Note: the PDK is modified. The flow below ran on ASAP7 with modified .lib files, in which the cells' delays, pin capacitances and power were randomly rescaled. The results are therefore not those of the original ASAP7. The other PDK files (.lef, .gds, wire RC) are unchanged.

$ cat src/rtl/fast_corner_collector.sv
// Collects FAST+NMS corner strobes into a FIFO and frames them per image as
// header / corner words / trailer on a 32-bit valid/ready stream.
module fast_corner_collector #(
  parameter int COORD_WIDTH    = 10,
  parameter int FIFO_DEPTH     = 64,
  parameter int CNT_FIFO_DEPTH = 4
) (
  input  logic                   clk,
  input  logic                   rst,
  input  logic                   ce,
  input  logic                   iscorner,
  input  logic [COORD_WIDTH-1:0] x_coord,
  input  logic [COORD_WIDTH-1:0] y_coord,
  input  logic                   frame_end,
  output logic [31:0]            m_data,
  output logic                   m_valid,
  input  logic                   m_ready,
  output logic                   m_last,
  output logic                   marker_lost
);

  // Stream handshake: a word transfers on a rising edge where m_valid and
  // m_ready are both high; m_valid/m_data/m_last are registers and stay put
  // while m_valid=1 and m_ready=0.

  localparam int AW  = $clog2(FIFO_DEPTH);
  localparam int CAW = $clog2(CNT_FIFO_DEPTH);
  localparam int EW  = 2 * COORD_WIDTH + 2;
  localparam logic [AW:0]  CF_ROOM2 = (AW+1)'(FIFO_DEPTH - 2);
  localparam logic [AW:0]  CF_ROOM1 = (AW+1)'(FIFO_DEPTH - 1);
  localparam logic [CAW:0] CNT_FULL = (CAW+1)'(CNT_FIFO_DEPTH);

  typedef enum logic [1:0] {S_IDLE, S_HDR, S_BODY, S_TRL} state_t;

  logic [EW-1:0] cf_mem [FIFO_DEPTH];
  logic [AW:0]   cf_wr, cf_rd, cf_used;
  logic [23:0]   cnt_mem [CNT_FIFO_DEPTH];
  logic [CAW:0]  cnt_wr, cnt_rd;
  logic [11:0]   corner_cnt, drop_cnt, corner_next, drop_next;
  logic          corner_in, end_in, end_fits, corner_acc, cf_push;
  logic          cf_empty, cnt_full, cf_pop, cnt_pop, body_adv;
  logic [EW-1:0] cf_entry, head;
  logic [23:0]   cnt_head;
  logic [31:0]   corner_word, trailer_word;
  logic [15:0]   frame_id;
  state_t        state;

  assign cf_used   = cf_wr - cf_rd;
  assign cf_empty  = (cf_used == '0);
  assign cnt_full  = ((cnt_wr - cnt_rd) == CNT_FULL);

  // A lone corner must leave one slot free so the frame's end marker always fits.
  assign corner_in  = ce & iscorner;
  assign end_in     = ce & frame_end;
  assign end_fits   = end_in & (cf_used <= CF_ROOM1) & ~cnt_full;
  assign corner_acc = corner_in & (end_fits | (cf_used <= CF_ROOM2));
  assign cf_push    = end_fits | corner_acc;
  assign cf_entry   = {end_fits, corner_in, y_coord, x_coord};

  assign corner_next = (corner_acc && corner_cnt != 12'hFFF) ? corner_cnt + 12'd1 : corner_cnt;
  assign drop_next   = (corner_in && !corner_acc && drop_cnt != 12'hFFF) ? drop_cnt + 12'd1 : drop_cnt;

  always_ff @(posedge clk) begin
    if (cf_push) cf_mem[cf_wr[AW-1:0]] <= cf_entry;
    if (end_fits) cnt_mem[cnt_wr[CAW-1:0]] <= {drop_next, corner_next};
  end

  always_ff @(posedge clk or negedge rst) begin
    if (!rst) begin
      cf_wr       <= '0;
      cnt_wr      <= '0;
      corner_cnt  <= '0;
      drop_cnt    <= '0;
      marker_lost <= 1'b0;
    end else begin
      if (cf_push) cf_wr <= cf_wr + (AW+1)'(1);
      if (end_fits) begin
        cnt_wr     <= cnt_wr + (CAW+1)'(1);
        corner_cnt <= '0;
        drop_cnt   <= '0;
      end else begin
        corner_cnt <= corner_next;
        drop_cnt   <= drop_next;
      end
      if (end_in && !end_fits) marker_lost <= 1'b1;
    end
  end

  assign head         = cf_mem[cf_rd[AW-1:0]];
  assign cnt_head     = cnt_mem[cnt_rd[CAW-1:0]];
  assign corner_word  = {4'h1, 12'(head[2*COORD_WIDTH-1:COORD_WIDTH]), 4'h0, 12'(head[COORD_WIDTH-1:0])};
  assign trailer_word = {4'hF, cnt_head[23:12], 4'h0, cnt_head[11:0]};

  // Entries leave the FIFO when their word is loaded into the output register.
  assign body_adv = !m_valid || (m_ready && !m_last);

  always_comb begin
    cf_pop  = 1'b0;
    cnt_pop = 1'b0;
    case (state)
      S_HDR, S_BODY: begin
        if (body_adv && !cf_empty) begin
          cf_pop  = 1'b1;
          cnt_pop = !head[EW-2];
        end
      end
      S_TRL:   cnt_pop = m_ready;
      default: ;
    endcase
  end

  always_ff @(posedge clk or negedge rst) begin
    if (!rst) begin
      cf_rd  <= '0;
      cnt_rd <= '0;
    end else begin
      if (cf_pop)  cf_rd  <= cf_rd + (AW+1)'(1);
      if (cnt_pop) cnt_rd <= cnt_rd + (CAW+1)'(1);
    end
  end

  always_ff @(posedge clk or negedge rst) begin
    if (!rst) begin
      state    <= S_IDLE;
      m_data   <= '0;
      m_valid  <= 1'b0;
      m_last   <= 1'b0;
      frame_id <= '0;
    end else begin
      case (state)
        S_IDLE: begin
          if (!cf_empty) begin
            m_data  <= {4'hA, 12'h0, frame_id};
            m_valid <= 1'b1;
            m_last  <= 1'b0;
            state   <= S_HDR;
          end
        end
        S_HDR, S_BODY: begin
          if (m_valid && m_last) begin
            if (m_ready) begin
              m_valid  <= 1'b0;
              m_last   <= 1'b0;
              frame_id <= frame_id + 16'd1;
              state    <= S_IDLE;
            end
          end else if (body_adv) begin
            state <= S_BODY;
            if (cf_empty) begin
              m_valid <= 1'b0;
            end else if (head[EW-2]) begin
              m_data  <= corner_word;
              m_valid <= 1'b1;
              m_last  <= 1'b0;
              if (head[EW-1]) state <= S_TRL;
            end else begin
              m_data  <= trailer_word;
              m_valid <= 1'b1;
              m_last  <= 1'b1;
            end
          end
        end
        S_TRL: begin
          // Corner word of a corner-with-end entry is out; trailer follows it.
          if (m_ready) begin
            m_data <= trailer_word;
            m_last <= 1'b1;
            state  <= S_BODY;
          end
        end
        default: state <= S_IDLE;
      endcase
    end
  end

endmodule

$ cat config.mk
export PLATFORM = asap7
export DESIGN_NAME = fast_corner_collector
export DESIGN_NICKNAME = d
export VERILOG_FILES = /design/src/rtl/fast_corner_collector.sv
export SDC_FILE = /design/constraint.sdc
export NUM_CORES = 2
export LEC_CHECK = 0
export ABC_AREA = 1
export BUFFER_PORTS_ARGS = -buffer_cell BUFx2_ASAP7_75t_R
export CORE_MARGIN = 1
export CORE_UTILIZATION = 30
export CORNER = TC
export DETAILED_ROUTE_END_ITERATION = 7
export GPL_TIMING_DRIVEN = 0
export MAX_ROUTING_LAYER = M5
export PLACE_DENSITY_LB_ADDON = 0.15
export SETUP_SLACK_MARGIN = 30.0
export SLEW_MARGIN = 20
export SYNTH_ARGS = -nofsm -noshare
export SYNTH_HDL_FRONTEND = slang
export SYNTH_SLANG_ARGS = --single-unit
export TC_NLDM_LIB_FILES = /design/modified/asap7sc7p5t_AO_RVT_TT_nldm_211120.lib /design/modified/asap7sc7p5t_INVBUF_RVT_TT_nldm_220122.lib /design/modified/asap7sc7p5t_OA_RVT_TT_nldm_211120.lib /design/modified/asap7sc7p5t_SIMPLE_RVT_TT_nldm_211120.lib /design/modified/asap7sc7p5t_SEQ_RVT_TT_nldm_220123.lib
$ cat constraint.sdc
# times in ps, capacitances in fF
create_clock -name clk -period 920 [get_ports clk]
set_input_delay 184 -clock clk [delete_from_list [all_inputs] [get_ports clk]]
set_output_delay 184 -clock clk [all_outputs]
set_load 2 [all_outputs]
$ cat asap7_excerpts/config.mk
# From asap7/config.mk (excerpt)
# The design's config.mk overrides what is set with ?=.
export DONT_USE_CELLS          = *x1p*_ASAP7* *xp*_ASAP7*
export DONT_USE_CELLS          += SDF* ICG*
export PLACE_DENSITY ?= 0.60
export MIN_ROUTING_LAYER       ?= M2
export MIN_CLK_ROUTING_LAYER   ?= M4
export MAX_ROUTING_LAYER       ?= M7
$ cat asap7_excerpts/tech.lef
# From asap7/lef/asap7_tech_1x_201209.lef (excerpt)
LAYER M2
  TYPE ROUTING ;
  DIRECTION HORIZONTAL ;
  WIDTH 0.018 ;
  PITCH 0.045 0.036 ;
END M2
LAYER M3
  TYPE ROUTING ;
  DIRECTION VERTICAL ;
  PITCH 0.036 ;
  WIDTH 0.018 ;
END M3
LAYER M4
  TYPE ROUTING ;
  DIRECTION HORIZONTAL ;
  PITCH 0.048 ;
  WIDTH 0.024 ;
END M4
LAYER M5
  TYPE ROUTING ;
  DIRECTION VERTICAL ;
  PITCH 0.048 ;
  WIDTH 0.024 ;
END M5
LAYER M6
  TYPE ROUTING ;
  DIRECTION HORIZONTAL ;
  PITCH 0.064 ;
  WIDTH 0.032 ;
END M6
LAYER M7
  TYPE ROUTING ;
  DIRECTION VERTICAL ;
  PITCH 0.064 ;
  WIDTH 0.032 ;
  TYPE ROUTING ;
  DIRECTION VERTICAL ;
END M7
# From asap7/lef/asap7sc7p5t_28_R_1x_220121a.lef (excerpt)
SITE asap7sc7p5t
  CLASS CORE ;
  SIZE 0.054 BY 0.270 ;
END asap7sc7p5t
$ cat asap7_excerpts/setRC.tcl
# From asap7/setRC.tcl (excerpt)
# kohm/um and fF/um, for estimates until the routed wires are extracted.
set_layer_rc -layer M2 -resistance 4.62311E-02 -capacitance 1.84542E-01
set_layer_rc -layer M3 -resistance 3.63251E-02 -capacitance 1.53955E-01
set_layer_rc -layer M4 -resistance 2.03083E-02 -capacitance 1.89434E-01
set_layer_rc -layer M5 -resistance 1.93005E-02 -capacitance 1.71593E-01
set_layer_rc -layer M6 -resistance 1.18619E-02 -capacitance 1.76146E-01
set_layer_rc -layer M7 -resistance 1.25311E-02 -capacitance 1.47030E-01
set_wire_rc -signal -resistance 3.23151E-02 -capacitance 1.73323E-01
set_wire_rc -clock -resistance 5.13971E-02 -capacitance 1.44549E-01
$ cat asap7_excerpts/modified/cells.lib
/* Modified .lib (not the original ASAP7 values) */
/* Excerpt of the modified library that the flow read. Cells: for some kinds of gate, the type with
   the most total area after synthesis. It also covers part of the worst setup path after synthesis.
   Some of that path's arcs have their delay table, with only the index points near the path's slews
   and loads. Where several tables fit an arc's edges, the slowest sets its delay; tables that set
   no delay on this path are left out. The other tables are samples, cut to their first index
   points. Units and nominal conditions, the same in each file, are given once. Other cells,
   attributes and tables are omitted. */
/* /design/modified/asap7sc7p5t_AO_RVT_TT_nldm_211120.lib (modified) */
library (asap7sc7p5t_AO_RVT_TT_nldm_211120) {
  delay_model : table_lookup;
  capacitive_load_unit (1,ff);
  leakage_power_unit : "1pW";
  time_unit : "1ps";
  voltage_unit : "1V";
  nom_voltage : 0.7;
  lu_table_template (delay_template_7x7_x1) {
    variable_1 : input_net_transition;
    variable_2 : total_output_net_capacitance;
  }
  cell (AOI211x1_ASAP7_75t_R) {
    area : 0.17496;
    leakage_power () {
      value : 192.319;
    }
    pin (Y) {
      direction : output;
      function : "(!A1 * !B * !C) + (!A2 * !B * !C)";
      timing () {
        related_pin : "A1";
        timing_sense : negative_unate;
        timing_type : combinational;
        cell_rise (delay_template_7x7_x1) {
          index_1 ("5, 10, 20");
          index_2 ("0.72, 1.44, 2.88");
          values ( \
            "19.6619, 25.8725, 38.2246", \
            "21.5904, 27.8176, 40.1918", \
            "24.798, 31.1007, 43.4889" \
          );
        }
      }
    }
    pin (A1) {
      direction : input;
      capacitance : 0.895274;
    }
    pin (A2) {
      direction : input;
      capacitance : 0.986513;
    }
    pin (B) {
      direction : input;
      capacitance : 0.959932;
    }
    pin (C) {
      direction : input;
      capacitance : 1.05097;
    }
  }
}
/* /design/modified/asap7sc7p5t_INVBUF_RVT_TT_nldm_220122.lib (modified) */
library (asap7sc7p5t_INVBUF_RVT_TT_nldm_211120) {
  lu_table_template (delay_template_7x7_x1) {
    variable_1 : input_net_transition;
    variable_2 : total_output_net_capacitance;
  }
  cell (BUFx2_ASAP7_75t_R) {
    area : 0.0729;
    leakage_power () {
      value : 212.825;
    }
    pin (Y) {
      direction : output;
      function : "A";
    }
    pin (A) {
      direction : input;
      capacitance : 0.544965;
    }
  }
  cell (BUFx3_ASAP7_75t_R) {
    area : 0.08748;
    pin (Y) {
      direction : output;
      function : "A";
      timing () {
        related_pin : "A";
        timing_sense : positive_unate;
        timing_type : combinational;
        cell_rise (delay_template_7x7_x1) {
          index_1 ("20, 40");
          index_2 ("5.76, 11.52");
          values ( \
            "44.4856, 57.356", \
            "53.3437, 66.3762" \
          );
        }
      }
    }
    pin (A) {
      direction : input;
      capacitance : 0.642182;
    }
  }
  cell (INVx1_ASAP7_75t_R) {
    area : 0.04374;
    leakage_power () {
      value : 90.0395;
    }
    pin (Y) {
      direction : output;
      function : "!A";
      timing () {
        related_pin : "A";
        timing_sense : negative_unate;
        timing_type : combinational;
        cell_fall (delay_template_7x7_x1) {
          index_1 ("80, 160");
          index_2 ("2.88, 5.76");
          values ( \
            "42.4916, 60.3424", \
            "56.7878, 81.5722" \
          );
        }
      }
    }
    pin (A) {
      direction : input;
      capacitance : 0.725316;
    }
  }
}
/* /design/modified/asap7sc7p5t_OA_RVT_TT_nldm_211120.lib (modified) */
library (asap7sc7p5t_OA_RVT_TT_nldm_211120) {
  lu_table_template (delay_template_7x7_x1) {
    variable_1 : input_net_transition;
    variable_2 : total_output_net_capacitance;
  }
  power_lut_template (power_template_7x7_x1) {
    variable_1 : input_transition_time;
    variable_2 : total_output_net_capacitance;
  }
  cell (OAI21x1_ASAP7_75t_R) {
    area : 0.11664;
    leakage_power () {
      value : 266.161;
    }
    pin (Y) {
      direction : output;
      function : "(!A1 * !A2) + (!B)";
      timing () {
        related_pin : "B";
        timing_sense : negative_unate;
        timing_type : combinational;
        when : "(!A1 * A2)";
        cell_fall (delay_template_7x7_x1) {
          index_1 ("10, 20, 40");
          index_2 ("5.76, 11.52, 23.04");
          values ( \
            "32.2397, 53.8052, 96.9776", \
            "36.3866, 58.1918, 101.066", \
            "45.3875, 67.0268, 109.8" \
          );
        }
      }
      internal_power () {
        related_pin : "B";
        when : "(!A1 * A2)";
        rise_power (power_template_7x7_x1) {
          index_1 ("5, 10");
          index_2 ("0.72, 1.44, 2.88");
          values ( \
            "0.612029, 0.618602, 0.629165", \
            "0.594202, 0.606107, 0.610434" \
          );
        }
      }
    }
    pin (A1) {
      direction : input;
      capacitance : 1.1569;
    }
    pin (A2) {
      direction : input;
      capacitance : 0.990597;
    }
    pin (B) {
      direction : input;
      capacitance : 1.30072;
    }
  }
}
/* /design/modified/asap7sc7p5t_SIMPLE_RVT_TT_nldm_211120.lib (modified) */
library (asap7sc7p5t_SIMPLE_RVT_TT_nldm_211120) {
  lu_table_template (delay_template_7x7_x1) {
    variable_1 : input_net_transition;
    variable_2 : total_output_net_capacitance;
  }
  power_lut_template (power_template_7x7_x1) {
    variable_1 : input_transition_time;
    variable_2 : total_output_net_capacitance;
  }
  cell (AND2x2_ASAP7_75t_R) {
    area : 0.08748;
    leakage_power () {
      value : 343.01;
    }
    pin (Y) {
      direction : output;
      function : "(A * B)";
      timing () {
        related_pin : "A";
        timing_sense : positive_unate;
        timing_type : combinational;
        cell_rise (delay_template_7x7_x1) {
          index_1 ("5, 10, 20");
          index_2 ("1.44, 2.88");
          values ( \
            "35.5151, 42.064", \
            "37.7289, 44.2581", \
            "41.9482, 48.4662" \
          );
        }
      }
    }
    pin (A) {
      direction : input;
      capacitance : 0.463993;
    }
    pin (B) {
      direction : input;
      capacitance : 0.505269;
    }
  }
  cell (MAJx2_ASAP7_75t_R) {
    area : 0.13122;
    leakage_power () {
      value : 265.465;
    }
    pin (Y) {
      direction : output;
      function : "(A * B) + (A * C) + (B * C)";
      timing () {
        related_pin : "A";
        timing_sense : positive_unate;
        timing_type : combinational;
        cell_rise (delay_template_7x7_x1) {
          index_1 ("5, 10");
          index_2 ("1.44, 2.88");
          values ( \
            "21.3704, 25.1625", \
            "22.8251, 26.6096" \
          );
        }
      }
    }
    pin (A) {
      direction : input;
      capacitance : 0.687261;
    }
    pin (B) {
      direction : input;
      capacitance : 1.29687;
    }
    pin (C) {
      direction : input;
      capacitance : 1.10286;
    }
  }
  cell (NAND2x1_ASAP7_75t_R) {
    area : 0.08748;
    leakage_power () {
      value : 130.467;
    }
    pin (Y) {
      direction : output;
      function : "(!A) + (!B)";
      timing () {
        related_pin : "A";
        timing_sense : negative_unate;
        timing_type : combinational;
        cell_rise (delay_template_7x7_x1) {
          index_1 ("20, 40");
          index_2 ("0.72, 1.44");
          values ( \
            "18.9008, 22.5054", \
            "25.5978, 30.3844" \
          );
        }
      }
      internal_power () {
        related_pin : "B";
        rise_power (power_template_7x7_x1) {
          index_1 ("5, 10");
          index_2 ("0.72, 1.44, 2.88");
          values ( \
            "0.215223, 0.223785, 0.230719", \
            "0.206756, 0.213464, 0.221223" \
          );
        }
      }
    }
    pin (A) {
      direction : input;
      capacitance : 1.109;
    }
    pin (B) {
      direction : input;
      capacitance : 1.10917;
    }
  }
  cell (NOR2x1_ASAP7_75t_R) {
    area : 0.08748;
    leakage_power () {
      value : 136.224;
    }
    pin (Y) {
      direction : output;
      function : "(!A * !B)";
      timing () {
        related_pin : "B";
        timing_sense : negative_unate;
        timing_type : combinational;
        cell_rise (delay_template_7x7_x1) {
          index_1 ("20, 40, 80");
          index_2 ("0.72, 1.44, 2.88, 5.76");
          values ( \
            "11.9096, 15.3504, 20.9743, 31.9098", \
            "15.2053, 19.8015, 27.0248, 38.2639", \
            "19.3033, 25.5673, 35.2118, 50.3127" \
          );
        }
      }
    }
    pin (A) {
      direction : input;
      capacitance : 1.13154;
    }
    pin (B) {
      direction : input;
      capacitance : 1.14941;
    }
  }
  cell (OR3x1_ASAP7_75t_R) {
    area : 0.08748;
    leakage_power () {
      value : 127.435;
    }
    pin (Y) {
      direction : output;
      function : "(A) + (B) + (C)";
      timing () {
        related_pin : "A";
        timing_sense : positive_unate;
        timing_type : combinational;
        cell_rise (delay_template_7x7_x1) {
          index_1 ("5, 10");
          index_2 ("0.72, 1.44");
          values ( \
            "17.03, 20.9472", \
            "19.1749, 23.0847" \
          );
        }
      }
    }
    pin (A) {
      direction : input;
      capacitance : 0.63883;
    }
    pin (B) {
      direction : input;
      capacitance : 0.597307;
    }
    pin (C) {
      direction : input;
      capacitance : 0.597616;
    }
  }
  cell (TIEHIx1_ASAP7_75t_R) {
    area : 0.04374;
    leakage_power () {
      value : 1.28894;
    }
    pin (H) {
      direction : output;
      function : "1";
    }
  }
  cell (XNOR2x2_ASAP7_75t_R) {
    area : 0.16038;
    pin (Y) {
      direction : output;
      function : "(A * B) + (!A * !B)";
      timing () {
        related_pin : "B";
        timing_sense : negative_unate;
        timing_type : combinational;
        when : "!A";
        cell_fall (delay_template_7x7_x1) {
          index_1 ("10, 20, 40, 80");
          index_2 ("5.76, 11.52");
          values ( \
            "45.1802, 55.4651", \
            "47.8217, 58.1077", \
            "51.7357, 62.0223", \
            "57.3205, 67.564" \
          );
        }
      }
    }
    pin (A) {
      direction : input;
      capacitance : 1.07965;
    }
    pin (B) {
      direction : input;
      capacitance : 1.04379;
    }
  }
  cell (XOR2x2_ASAP7_75t_R) {
    area : 0.16038;
    leakage_power () {
      value : 600.63;
    }
    pin (Y) {
      direction : output;
      function : "(A * !B) + (!A * B)";
    }
    pin (A) {
      direction : input;
      capacitance : 1.02213;
    }
    pin (B) {
      direction : input;
      capacitance : 1.07895;
    }
  }
}
/* /design/modified/asap7sc7p5t_SEQ_RVT_TT_nldm_220123.lib (modified) */
library (asap7sc7p5t_SEQ_RVT_TT_nldm_220123) {
  lu_table_template (delay_template_7x7) {
    variable_1 : input_net_transition;
    variable_2 : total_output_net_capacitance;
  }
  power_lut_template (passive_power_template_7x1) {
    variable_1 : input_transition_time;
  }
  cell (DFFASRHQNx1_ASAP7_75t_R) {
    area : 0.37908;
    pin (QN) {
      direction : output;
      function : "IQN";
      timing () {
        related_pin : "CLK";
        timing_sense : non_unate;
        timing_type : rising_edge;
        cell_rise (delay_template_7x7) {
          index_1 ("5, 10");
          index_2 ("1.44, 2.88, 5.76");
          values ( \
            "98.2623, 113.103, 137.649", \
            "101.26, 116.111, 140.659" \
          );
        }
      }
    }
    pin (CLK) {
      direction : input;
      capacitance : 0.402722;
    }
    pin (D) {
      direction : input;
      capacitance : 0.488661;
    }
    pin (RESETN) {
      direction : input;
      capacitance : 0.643617;
    }
    pin (SETN) {
      direction : input;
      capacitance : 0.939122;
    }
    ff (IQN,IQNN) {
      clear : "!SETN";
      clocked_on : "CLK";
      next_state : "!D";
      preset : "!RESETN";
    }
  }
  cell (DFFHQNx1_ASAP7_75t_R) {
    area : 0.2916;
    leakage_power () {
      value : 310.145;
    }
    pin (QN) {
      direction : output;
      function : "IQN";
    }
    pin (CLK) {
      direction : input;
      capacitance : 0.41302;
      internal_power () {
        when : "(!D * !QN)";
        fall_power (passive_power_template_7x1) {
          index_1 ("5, 10");
          values ( \
            "0.786157, 0.781455" \
          );
        }
      }
    }
    pin (D) {
      direction : input;
      capacitance : 0.486175;
    }
    ff (IQN,IQNN) {
      clocked_on : "CLK";
      next_state : "!D";
    }
  }
}
The following results are with the modified .lib, not the original.
The excerpt's cells in the synthesized netlist
{"cell": "DFFHQNx1", "n": 1504, "area_um2": 438.566}
{"cell": "NAND2x1", "n": 2992, "area_um2": 261.740}
{"cell": "OAI21x1", "n": 1732, "area_um2": 202.020}
{"cell": "NOR2x1", "n": 1016, "area_um2": 88.880}
{"cell": "INVx1", "n": 1527, "area_um2": 66.791}
{"cell": "BUFx2", "n": 711, "area_um2": 51.832}
{"cell": "DFFASRHQNx1", "n": 96, "area_um2": 36.392}
{"cell": "AOI211x1", "n": 181, "area_um2": 31.668}
{"cell": "BUFx3", "n": 169, "area_um2": 14.784}
{"cell": "XOR2x2", "n": 46, "area_um2": 7.377}
{"cell": "AND2x2", "n": 63, "area_um2": 5.511}
{"cell": "OR3x1", "n": 46, "area_um2": 4.024}
{"cell": "XNOR2x2", "n": 18, "area_um2": 2.887}
{"cell": "MAJx2", "n": 4, "area_um2": 0.525}
{"cell": "TIEHIx1", "n": 1, "area_um2": 0.044}
{"cell": "types not in the excerpt (18)", "n": 1264, "area_um2": 152.930}
{"cell": "total", "n": 11370, "area_um2": 1365.971}

Slew, load and delay along the worst setup path after synthesis
No wires, ideal clock.
{"block": "synth_launch", "path_type": "register to register", "launch_clk_at_ps": 0.0}
{"cell": "DFFASRHQNx1", "arc": "CLK->QN", "edge_in_out": "rise->rise", "input_slew_ps": 0.0, "load_fF": 3.97, "cell_delay_ps": 119.4, "t_out_ps": 119.4}
{"cell": "INVx1", "arc": "A->Y", "edge_in_out": "rise->fall", "input_slew_ps": 84.2, "load_fF": 5.55, "cell_delay_ps": 60.1, "t_out_ps": 179.5}
{"cell": "NOR2x1", "arc": "B->Y", "edge_in_out": "fall->rise", "input_slew_ps": 69.7, "load_fF": 2.42, "cell_delay_ps": 30.2, "t_out_ps": 209.8}
{"cell": "NOR2x1", "arc": "A->Y", "edge_in_out": "rise->fall", "input_slew_ps": 38.0, "load_fF": 2.38, "cell_delay_ps": 24.6, "t_out_ps": 234.3}
{"cell": "NOR2x1", "arc": "B->Y", "edge_in_out": "fall->rise", "input_slew_ps": 26.4, "load_fF": 3.41, "cell_delay_ps": 24.9, "t_out_ps": 259.2}
{"cell": "NOR3x1", "arc": "A->Y", "edge_in_out": "rise->fall", "input_slew_ps": 35.2, "load_fF": 1.13, "cell_delay_ps": 17.7, "t_out_ps": 276.9}
{"cell": "NOR2x1", "arc": "A->Y", "edge_in_out": "fall->rise", "input_slew_ps": 22.5, "load_fF": 1.98, "cell_delay_ps": 18.8, "t_out_ps": 295.7}
{"cell": "XNOR2x2", "arc": "B->Y", "edge_in_out": "rise->fall", "input_slew_ps": 23.1, "load_fF": 5.99, "cell_delay_ps": 48.8, "t_out_ps": 344.5}
{"cell": "NAND2x2", "arc": "B->Y", "edge_in_out": "fall->rise", "input_slew_ps": 27.0, "load_fF": 3.71, "cell_delay_ps": 24.9, "t_out_ps": 369.5}
{"cell": "OAI21x1", "arc": "B->Y", "edge_in_out": "rise->fall", "input_slew_ps": 35.0, "load_fF": 8.99, "cell_delay_ps": 55.3, "t_out_ps": 424.8}
{"cell": "BUFx6f", "arc": "A->Y", "edge_in_out": "fall->fall", "input_slew_ps": 86.8, "load_fF": 8.58, "cell_delay_ps": 67.8, "t_out_ps": 492.6}
{"cell": "NAND2x2", "arc": "B->Y", "edge_in_out": "fall->rise", "input_slew_ps": 28.5, "load_fF": 3.66, "cell_delay_ps": 25.3, "t_out_ps": 517.9}
{"cell": "BUFx3", "arc": "A->Y", "edge_in_out": "rise->rise", "input_slew_ps": 33.4, "load_fF": 5.84, "cell_delay_ps": 50.6, "t_out_ps": 568.5}
{"cell": "BUFx2", "arc": "A->Y", "edge_in_out": "rise->rise", "input_slew_ps": 35.8, "load_fF": 9.91, "cell_delay_ps": 73.0, "t_out_ps": 641.5}
{"cell": "OAI21x1", "arc": "A2->Y", "edge_in_out": "rise->fall", "input_slew_ps": 77.6, "load_fF": 1.07, "cell_delay_ps": 25.7, "t_out_ps": 667.3}
{"cell": "NAND2x1", "arc": "A->Y", "edge_in_out": "fall->rise", "input_slew_ps": 29.5, "load_fF": 0.49, "cell_delay_ps": 20.7, "t_out_ps": 688.0}
{"block": "synth_capture", "arrival_time_ps": 688.0, "t_required_ps": 882.4, "setup_slack_ps": 194.4}

The following results are with the modified .lib, not the original.
==> qor.yml <==
pwr:
  combPwrFrac_pct: 55.7
  power_leakage_nw: 1980
  intPower_mw: 9.486
  p_per_area_nw_per_um2: 11150
  pwr-share-clk_pct: 12.9
  switching_share_pct: 42.17
  seq_power_share_pct: 31.4
  ir_worst_vdd_v: 0.006640
  switching_power_mw: 6.919
placement:
  gp_congestion: 0.7830
  place_hpwl_um: 49200
  post-place-cells: 12338
  dp_slack_ps: -112.6
  io_buffer_count: 40
synth:
  ys_top_cells_by_count: "2992 x NAND2x1, 1732 x OAI21x1, 1527 x INVx1, 1504 x DFFHQNx1, 1016 x NOR2x1"
  synth_top_area_share_pct: 32.11
  ys_types: 33
  postSynth.asyncResetShare_pct: 6.000
  yosysSeqAreaShare_pct: 34.77
  yosysWarnings: 1
  synth_compound_area_share_pct: 22.52
  synth_xor_area_share_pct: 0.7514
  yosys.cell_count.top_type: "NAND2x1"
  synth_comb_area_leader: "simple AND/OR/NAND/NOR gates"
  synth.avg_cell_area_um2: 0.1201
  synth_ff_type: "DFFHQNx1"
  synth_top_cell_by_area: "DFFHQNx1"
  synth-seq-cells: 1600
  syn-instance-count: 11370
  yosys.area_share.adder_pct: 0.03843
  syn_area_um2: 1366
  yosys.area_share.simple_pct: 31.68
  yosys-top-cells-area: "DFFHQNx1 32%, NAND2x1 19%, OAI21x1 15%"
timing:
  worst_slack_ps: 0.07450
  fin_crit_sh_pct: 99.99
  hold_viol_final: 0
  slew-limit-headroom_pct: 10.15
  rsz0062_at_grt: "false"
  setup_viol: 0
  final.min_clock_period_ps: 919.9
  fmax_ghz: 1.087
  finClkSkew_ps: 25.10
  drv_slew: 0
  worst_slew_pin_slew_ps: 287.5
layout:
  areaGrowthSynthToFinish_pct: 7.679
  drive_gt1_share_pct: 13.97
  final_nets: 11746
  fill_cells: 21537
  instances_no_fill: 12542
  n_antenna_cell: 0
routing:
  drc: 0
  num_vias: 113718
  detail-route-antenna-nets: 0
  drtIter0Drc: 1736
  wire_per_inst_um: 5.412
  vias_per_cell: 9.067
  drt_wl_total_um: 67870
  first_pass_iters: 5
die:
  start_util_pct: 30.12
  row_count: 249
  die-area_um2: 4827
  die_width_um: 69.48
  die_h_um: 69.48
  io_pins: 61
  core_um2: 4534
clock_tree:
  cts_sinks: 1600
  clk_latency_ps: 236
  cts.htree.levels: 3
  clk_pin_slew_ps: 27
  numCtsBuffers: 98
  clockBufferDepth: 4
  cts_tree: "done"
  cts-root-buf: "BUFx16f"
run:
  max-cap-violations: 0
setup_path:
  crit_arrival_ps: 1101
  path_max_fanout: 10
  cp-end-kind: "flop"
  startpoint_type: "flop"
  cp.required_ps: 1101
  worst-setup-path-type: "flop to flop"
worst_hold_path:
  min_path_type: "input pin to flop"
global_routing:
  grt_use_total_pct: 21.10
  grt_pass1_vias: 86516
  grt_overflow: 0
  grt_first_pass_wirelength_um: 84340
  grt_max_degree: 35
run_status:
  status: "completed"
## worst paths after layout
check                                 from       endpoint  slack (ps)  cells past startpoint
worst min-delay path            y_coord[9]  cf_mem[7][19]          41                      3
worst max-delay path              cf_rd[1]     m_data[20]        0.07                     16
max in group asynchronous              rst      m_data[4]         785                      5
min in group asynchronous              rst  corner_cnt[1]          55                      5
worst min register to register  m_data[30]     m_data[30]          99                      1
worst max register to register    cf_rd[1]     m_data[20]        0.07                     16
## flip-flops by register name, indices dropped and copies added, names as in the netlist
register	flops
cf_rd	7
corner_cnt	12
frame_id	16
m_data	31
cnt_wr	3
marker_lost	1
state	2
drop_cnt	12
cnt_mem	96
cf_mem	1408
m_valid	1
cnt_rd	3
m_last	1
cf_wr	7
## cell families (layout without fill, tap and decap cells)
logic type,Yosys count,count (layout)
other,1,96
xor gates and xnor gates,64,64
and+or+nand+nor,4593,4593
buffers and inverters,2460,2788
DFF,1600,1600
AOI/OAI and AO/OA,2648,2648
adders and majority gates,4,4
## power groups by stage
| stage | Sequential [mW] | Combinational [mW] | Clock (mW) |
|---|---|---|---|
| after floorplan | 5.23 | 6.32 | 0 |
| after global placement | 5.28 | 8.59 | 0 |
| after detailed placement | 5.29 | 8.77 | 0 |
| after CTS | 5.14 | 8.82 | 2.11 |
| after global routing | 5.18 | 9.13 | 2.17 |
| final | 5.14 | 9.14 | 2.12 |
## metrics by stage
stage	hold WS [ps]	utilization [%]	TNS [ps]	cell area, µm²	total power, mW
2_1_floorplan	95.79	-	0	1370	11.55
3_3_place_gp	99.91	30.76	-11251	1395	13.88
6_report	41.13	32.44	0	1471	16.41
4_1_cts	5.890	32.32	0	1466	16.06
3_5_place_dp	100.4	31.08	-11330	1409	14.06
5_1_grt	25.58	32.44	0	1471	16.48
## critical path, cell delays in order, from the launching register on
cell and delay [ps]:
DFFASRHQNx1 133, BUFx6f 65, NOR2x2 51, INVx5 58, BUFx4f 73, BUFx2 76
BUFx6f 66, BUFx6f 60, NOR2x1 18, AOI211x1 22, NOR2x1 42, NOR3x1 33
NOR3x1 19, NOR2x1 32, NOR2x1 22, NOR2x1 21, OAI21x1 19
## cells in the final DEF, fill, tap and decap left out, types with 94 or more instances in the layout
master	synthesis	final
BUFx3	169	254
OA21x2	206	206
NAND2x1	2992	2990
AOI21x1	131	131
DFFHQNx1	1504	1504
NOR3x1	415	415
BUFx2	711	636
OAI21x1	1732	1732
AOI211x1	181	181
NOR2x1	1016	1014
TIEHIx1	1	96
BUFx6f	18	100
INVx1	1527	1523
AO21x1	349	349
BUFx24	0	94
DFFASRHQNx1	96	96
## area by class of cell
class	instances	area, µm²	area share, %
sequential	1600	475.0	32.29
buffer	930	77.01	5.236
tap	749	21.84	1.485
tie	96	4.199	0.2855
clock buffer	144	50.02	3.401
multi-input combinational	7309	751.5	51.09
inverter	1529	67.05	4.559
timing repair buffer	156	21.68	1.474
clock inverter	29	2.654	0.1804
## what timing repair did
action                                   CTS  global route
endpoints found under the setup margin  1308          1250
cloned                                     0             0
pin swaps                                  2             0
setup buffers                              1             6
endpoints found under the hold margin     50             0
hold buffers                               7             0
## per-layer routing
metal	track usage, %	wire (µm)
M2	36.72	25020
M3	33.49	32530
M4	5.628	8219
M5	2.943	2098
M6	-	0
M7	-	0
Note: power is estimated with default switching activity, not from simulation.
